`src/rtl/md5_digit_core.sv`:
```
// md5_digit_core: MD5 of a single 8-byte message.
//
// The message is padded into one 512-bit block (0x80 terminator, 64-bit length = 64), the 64 MD5
// rounds run UNROLL per clock, and the chaining values are folded back into the digest.
//
// Ports
//   clk     : single clock, rising edge
//   reset_n : synchronous active-low reset
//   start   : request pulse, accepted in idle or in the done cycle
//   msg     : 8 ASCII bytes, msg[63:56] is the first character
//   busy    : high while rounds are being evaluated
//   done    : one-cycle pulse, digest valid
//   digest  : MD5 digest, digest[127:120] is the leftmost printed hex pair
module md5_digit_core #(
    parameter int unsigned UNROLL = 1
) (
    input  logic         clk,
    input  logic         reset_n,
    input  logic         start,
    input  logic [63:0]  msg,
    output logic         busy,
    output logic         done,
    output logic [127:0] digest
);

    if (UNROLL != 1 && UNROLL != 2 && UNROLL != 4) begin : gen_unroll_check
        $error("md5_digit_core: UNROLL must be 1, 2 or 4");
    end

    localparam logic [31:0] InitA = 32'h67452301;
    localparam logic [31:0] InitB = 32'hefcdab89;
    localparam logic [31:0] InitC = 32'h98badcfe;
    localparam logic [31:0] InitD = 32'h10325476;

    // Counter value at which the final group of rounds is evaluated.
    localparam logic [5:0] LastRnd = 6'(64 - UNROLL);

    localparam logic [31:0] KTab [64] = '{
        32'hd76aa478, 32'he8c7b756, 32'h242070db, 32'hc1bdceee,
        32'hf57c0faf, 32'h4787c62a, 32'ha8304613, 32'hfd469501,
        32'h698098d8, 32'h8b44f7af, 32'hffff5bb1, 32'h895cd7be,
        32'h6b901122, 32'hfd987193, 32'ha679438e, 32'h49b40821,
        32'hf61e2562, 32'hc040b340, 32'h265e5a51, 32'he9b6c7aa,
        32'hd62f105d, 32'h02441453, 32'hd8a1e681, 32'he7d3fbc8,
        32'h21e1cde6, 32'hc33707d6, 32'hf4d50d87, 32'h455a14ed,
        32'ha9e3e905, 32'hfcefa3f8, 32'h676f02d9, 32'h8d2a4c8a,
        32'hfffa3942, 32'h8771f681, 32'h6d9d6122, 32'hfde5380c,
        32'ha4beea44, 32'h4bdecfa9, 32'hf6bb4b60, 32'hbebfbc70,
        32'h289b7ec6, 32'heaa127fa, 32'hd4ef3085, 32'h04881d05,
        32'hd9d4d039, 32'he6db99e5, 32'h1fa27cf8, 32'hc4ac5665,
        32'hf4292244, 32'h432aff97, 32'hab9423a7, 32'hfc93a039,
        32'h655b59c3, 32'h8f0ccc92, 32'hffeff47d, 32'h85845dd1,
        32'h6fa87e4f, 32'hfe2ce6e0, 32'ha3014314, 32'h4e0811a1,
        32'hf7537e82, 32'hbd3af235, 32'h2ad7d2bb, 32'heb86d391
    };

    // Indexed by {round group, round mod 4}.
    localparam logic [4:0] STab [16] = '{
        5'd7, 5'd12, 5'd17, 5'd22,
        5'd5, 5'd9,  5'd14, 5'd20,
        5'd4, 5'd11, 5'd16, 5'd23,
        5'd6, 5'd10, 5'd15, 5'd21
    };

    typedef enum logic [1:0] {
        StIdle,
        StRound,
        StFinish
    } state_e;

    function automatic logic [31:0] bswap(input logic [31:0] x);
        return {x[7:0], x[15:8], x[23:16], x[31:24]};
    endfunction

    function automatic logic [31:0] rotl(input logic [31:0] x, input logic [4:0] s);
        return (x << s) | (x >> (6'd32 - {1'b0, s}));
    endfunction

    function automatic logic [31:0] md5_f(input logic [1:0] grp, input logic [31:0] b,
                                          input logic [31:0] c, input logic [31:0] d);
        logic [31:0] r;
        unique case (grp)
            2'd0:    r = (b & c) | (~b & d);
            2'd1:    r = (b & d) | (c & ~d);
            2'd2:    r = b ^ c ^ d;
            default: r = c ^ (b | ~d);
        endcase
        return r;
    endfunction

    // Message word index; only the low four bits of the round matter modulo 16.
    function automatic logic [3:0] md5_g(input logic [5:0] i);
        logic [3:0] r;
        unique case (i[5:4])
            2'd0:    r = i[3:0];
            2'd1:    r = i[3:0] * 4'd5 + 4'd1;
            2'd2:    r = i[3:0] * 4'd3 + 4'd5;
            default: r = i[3:0] * 4'd7;
        endcase
        return r;
    endfunction

    // Padded block words: only M0, M1 (message), M2 (0x80) and M14 (bit length) are non-zero.
    function automatic logic [31:0] word_at(input logic [3:0] g, input logic [63:0] m);
        logic [31:0] r;
        r = 32'h0;
        case (g)
            4'd0:  r = bswap(m[63:32]);
            4'd1:  r = bswap(m[31:0]);
            4'd2:  r = 32'h0000_0080;
            4'd14: r = 32'h0000_0040;
            default: r = 32'h0;
        endcase
        return r;
    endfunction

    state_e        state_q, state_d;
    logic [63:0]   msg_q, msg_d;
    logic [31:0]   a_q, a_d, b_q, b_d, c_q, c_d, d_q, d_d;
    logic [5:0]    rnd_q, rnd_d;
    logic [127:0]  digest_q, digest_d;

    // Round datapath results after UNROLL rounds.
    logic [31:0]   rnd_a, rnd_b, rnd_c, rnd_d_w;
    logic [31:0]   rnd_tmp;
    logic [5:0]    rnd_idx;

    always_comb begin
        rnd_a   = a_q;
        rnd_b   = b_q;
        rnd_c   = c_q;
        rnd_d_w = d_q;
        rnd_tmp = 32'h0;
        rnd_idx = rnd_q;
        for (int unsigned k = 0; k < UNROLL; k++) begin
            rnd_idx = rnd_q + 6'(k);
            rnd_tmp = rnd_a + md5_f(rnd_idx[5:4], rnd_b, rnd_c, rnd_d_w) + KTab[rnd_idx]
                    + word_at(md5_g(rnd_idx), msg_q);
            rnd_a   = rnd_d_w;
            rnd_d_w = rnd_c;
            rnd_c   = rnd_b;
            rnd_b   = rnd_b + rotl(rnd_tmp, STab[{rnd_idx[5:4], rnd_idx[1:0]}]);
        end
    end

    always_comb begin
        state_d  = state_q;
        msg_d    = msg_q;
        a_d      = a_q;
        b_d      = b_q;
        c_d      = c_q;
        d_d      = d_q;
        rnd_d    = rnd_q;
        digest_d = digest_q;

        unique case (state_q)
            StIdle, StFinish: begin
                if (start) begin
                    state_d = StRound;
                    msg_d   = msg;
                    a_d     = InitA;
                    b_d     = InitB;
                    c_d     = InitC;
                    d_d     = InitD;
                    rnd_d   = 6'd0;
                end else begin
                    state_d = StIdle;
                end
            end
            StRound: begin
                a_d   = rnd_a;
                b_d   = rnd_b;
                c_d   = rnd_c;
                d_d   = rnd_d_w;
                rnd_d = rnd_q + 6'(UNROLL);
                if (rnd_q == LastRnd) begin
                    state_d  = StFinish;
                    digest_d = {bswap(rnd_a + InitA), bswap(rnd_b + InitB),
                                bswap(rnd_c + InitC), bswap(rnd_d_w + InitD)};
                end
            end
            default: state_d = StIdle;
        endcase
    end

    always_ff @(posedge clk) begin
        if (!reset_n) begin
            state_q  <= StIdle;
            msg_q    <= 64'h0;
            a_q      <= InitA;
            b_q      <= InitB;
            c_q      <= InitC;
            d_q      <= InitD;
            rnd_q    <= 6'd0;
            digest_q <= 128'h0;
        end else begin
            state_q  <= state_d;
            msg_q    <= msg_d;
            a_q      <= a_d;
            b_q      <= b_d;
            c_q      <= c_d;
            d_q      <= d_d;
            rnd_q    <= rnd_d;
            digest_q <= digest_d;
        end
    end

    assign busy   = (state_q == StRound);
    assign done   = (state_q == StFinish);
    assign digest = digest_q;

endmodule

```
`config.mk`:
```
export PLATFORM = asap7
export DESIGN_NAME = md5_digit_core
export DESIGN_NICKNAME = d
export VERILOG_FILES = /design/src/rtl/md5_digit_core.sv
export SDC_FILE = /design/constraint.sdc
export NUM_CORES = 2
export LEC_CHECK = 0
export ABC_AREA = 1
export BUFFER_PORTS_ARGS = -buffer_cell BUFx3_ASAP7_75t_R
export CORE_MARGIN = 1
export CORE_UTILIZATION = 40
export CORNER = TC
export DETAILED_ROUTE_END_ITERATION = 10
export HOLD_SLACK_MARGIN = 6.0
export SLEW_MARGIN = 20
export SYNTH_ARGS = -nofsm -noshare
export SYNTH_HDL_FRONTEND = slang
export SYNTH_SLANG_ARGS = --single-unit
```
`constraint.sdc`:
```
# times in ps, capacitances in fF
create_clock -name clk -period 2920 [get_ports clk]
set_input_delay 292 -clock clk [delete_from_list [all_inputs] [get_ports clk]]
set_output_delay 292 -clock clk [all_outputs]
set_load 2 [all_outputs]
```
==> results by group <==
Logic synthesis
  – Fraction of the mapped netlist area in simple logic gates: 24.1%
  – Number of synthesized register bits: 328
  – Number of synthesis warnings: 1
  – Unique masters post-synth: 45
  – Post-synthesis share of cell area spent on xor and xnor gates: 9.10%
  – Synthesized instance count: 4089
  – Sequential cell area fraction in the yosys report: 20.9%
  – Compound-gate portion of the synthesized area: 33.0%
  – Combined area of all synthesized cells: 459 µm²
  – Syn nets: 4219
  – Dominant combinational cell family by area after synthesis: compound AO/OA/AOI/OAI gates
  – Adder-cell area share of the yosys netlist: 2.95%
  – Syn Area/Cell: 0.112 µm²

Layout
  – Cell Count, Final, Fillers Out: 4420
  – Area taken by multi-input logic gates: 317 µm²
  – Area growth, synth to finish: 4.60%
  – Fraction of layout instances using a drive strength above 1: 29.1%
  – Final Instance Area: 480 µm²
  – Most frequent standard cell in the layout excluding fill and tap cells: INVx1
  – Sequential cell area: 95.7 µm²
  – Count of nets after finishing: 4224
  – Number of diodes added for antenna fixing: 0
  – Leading cell types in the layout, fill and taps excluded: INVx1 (564), NAND2x1 (444), AO21x1 (342)
  – Total of fill cells in the finished design: 5844

Critical path
  – Required time worst endpoint: 2999 ps
  – Cell at the slowest stage of the critical path: INVx3
  – Setup slack, reg-to-reg: 1309 ps
  – FF-to-FF path depth: 47
  – Slowest stage delay, CP: 115 ps
  – Worst flop-to-flop path endpoint: digest[69]
  – Kind of end point of the critical path: flip-flop
  – Category of the critical setup timing path: flip-flop to flip-flop
  – Arrival time at the worst endpoint: 1690 ps
  – Maximum fanout encountered on the critical timing path: 55
  – Startpoint of the worst register-to-register path: rnd_q[3]
  – Startpoint Class: flip-flop

Routing
  – Post-route antenna net violation count: 0
  – Total via count in the routed design: 36200
  – TritonRoute pass-1 iters: 5
  – Via-per-instance ratio: 8.19
  – Overall routed net length: 13.7 mm
  – DRC errors left: 0
  – Detailed router's first-iteration violation count: 1057
  – DR WL/cell: 3.09 µm

Worst hold path
  – Number of cells on the worst hold path: 1
  – Hold path start: msg_q[39]
  – Worst Hold End: msg_q[39]
  – Hold crit path type: flip-flop to flip-flop

Clock network
  – Sink count of the clock tree: 328
  – Post-CTS clock slew at the launch and capture registers of the worst setup and hold paths: 20 ps
  – CTS tree: built
  – Buffer type at the clock tree root: BUFx8
  – Number of hold-repair buffers added at the cts stage: 0
  – Cts bufs inserted: 20
  – CTS HTree Levels: 1
  – Insertion delay to the later sink of the worst-skew pair: 97 ps
  – CTS resizes: 0
  – Postcts setup bufs: 0
  – Clock Tree Buf Depth: 3

STA
  – Max transition margin: 25.5%
  – Worst clock skew: 12.2 ps
  – FMAX: 0.621 GHz
  – Final worst-path cycle share: 55.2%
  – Setup violations, final: 0
  – Worst Max-Slew Pin Slew: 239 ps
  – Setup repair after global routing missed its margin: no
  – Shortest period the worst path allows: 1611 ps
  – Worst hold slack: 57.1 ps
  – Number of endpoints with negative hold slack in the final report: 0
  – Sum Neg Setup Slack: 0 ps
  – Slew Viols, Final: 0

GRT
  – Total global routing overflow: 0
  – Pin count of the biggest net entering global routing: 123
  – Total global-route track usage: 12.4%
  – First-pass GRT wire length: 19.4 mm
  – Via count of the first global-routing pass: 30900

Floorplan
  – Vertical extent of the die: 35.9 µm
  – Area of the placeable core: 1140 µm²
  – Die Span X: 35.9 µm
  – I/O Pins: 197
  – Die Outline Area: 1290 µm²
  – Number of cell rows: 125
  – Initial standard-cell utilization of the core: 40.2%

Placed design
  – Number of buffers inserted by port buffering: 196
  – Cell Area, Placed: 469 µm²
  – Post-detailed-placement half-perimeter wirelength: 10.6 mm
  – Number of instances in the placed design: 4381
  – Placer Congestion: 0.652

Flow run
  – MaxCap Viol Count: 0

Outcome
  – Status: finished clean
[critical path, delay by kind of cell (launching register included)]
family          cells  cell delay (ps)
compound gates     18              496
buf+inv             9              384
simple gates       14              284
fa+ha+maj           4              230
xor+xnor            2               82
flops               1               59
[logic make-up (layout without fill, tap and decap cells)]
group / after synthesis / after routing
flip-flops: 328 / 328
AO/OA/AOI/OAI: 1377 / 1377
XOR/XNOR: 260 / 260
AND/OR/NAND/NOR: 1213 / 1213
buffers and inverters: 843 / 861
adder cells (fa/ha/maj): 68 / 68
[cells in the mapped netlist (all sizes together)]
cell	number	area, µm²
OA22	1	0.146
AO21	345	30.2
OR2	11	0.962
AND4	4	0.408
AO32	164	19.1
XNOR2	33	5.31
OAI21	197	23.0
OR3	44	3.85
AO211	1	0.233
OAI22	37	5.39
NOR3	4	0.642
AOI22	11	1.60
AOI21	225	26.2
AO221	40	5.83
BUF	257	19.7
FA	63	12.9
DFFHQN	328	95.6
NAND2	456	40.6
OA21	229	23.4
AND2	266	23.3
MAJ	5	0.656
NAND3	40	6.42
INV	586	26.0
AND3	78	6.82
AO22	6	0.787
XOR2	227	36.4
AOI221	10	2.04
OA211	104	12.1
OR4	6	0.612
AOI211	7	1.22
NOR2	304	27.1
[state kept, by name, summed over array words and instances (netlist names)]
register / cells
digest: 128
msg_q: 64
a_q: 32
b_q: 32
c_q: 32
d_q: 32
rnd_q: 6
state_q: 2
[worst max path at each step]
stage              from          to  cells past startpoint
2_1_floorplan  rnd_q[0]  digest[69]                     46
3_3_place_gp   rnd_q[3]  digest[69]                     47
3_5_place_dp   rnd_q[3]  digest[69]                     47
4_1_cts        rnd_q[3]  digest[69]                     47
5_1_grt        rnd_q[3]  digest[69]                     47
6_report       rnd_q[3]  digest[69]                     47
[layout make-up]
class | count | area share (%)
sequential | 328 | 19.9
clock inverter | 5 | 0.204
multi-input combinational | 2918 | 66.1
inverter | 586 | 5.44
clock buffer | 30 | 1.67
tap | 313 | 1.90
timing repair buffer | 240 | 4.70
[metrics by stage]
stage                     utilization (%)  setup WS [ps]
after global placement               41.1           1365
final                                42.1           1309
after CTS                            41.9           1360
after detailed placement             41.1           1358
after floorplan                         -           1661
after global routing                 42.1           1263
[metal layers]
metal | part of all wire (%) | routed length [µm] | up-vias | track usage (%)
M7 | 0 | 0 | - | 0
M4 | 11 | 1560 | 265 | 4.12
M3 | 49 | 6710 | 2360 | 25.7
M5 | 2.3 | 308 | 8 | 1.39
M6 | 0.022 | 3 | 0 | 0
M1 | - | - | 13500 | -
M2 | 37 | 5070 | 20100 | 28.7
Power is left out: the tool's default activity adds up to more than one toggle a clock period on the data nets, which glitch-free logic cannot reach.
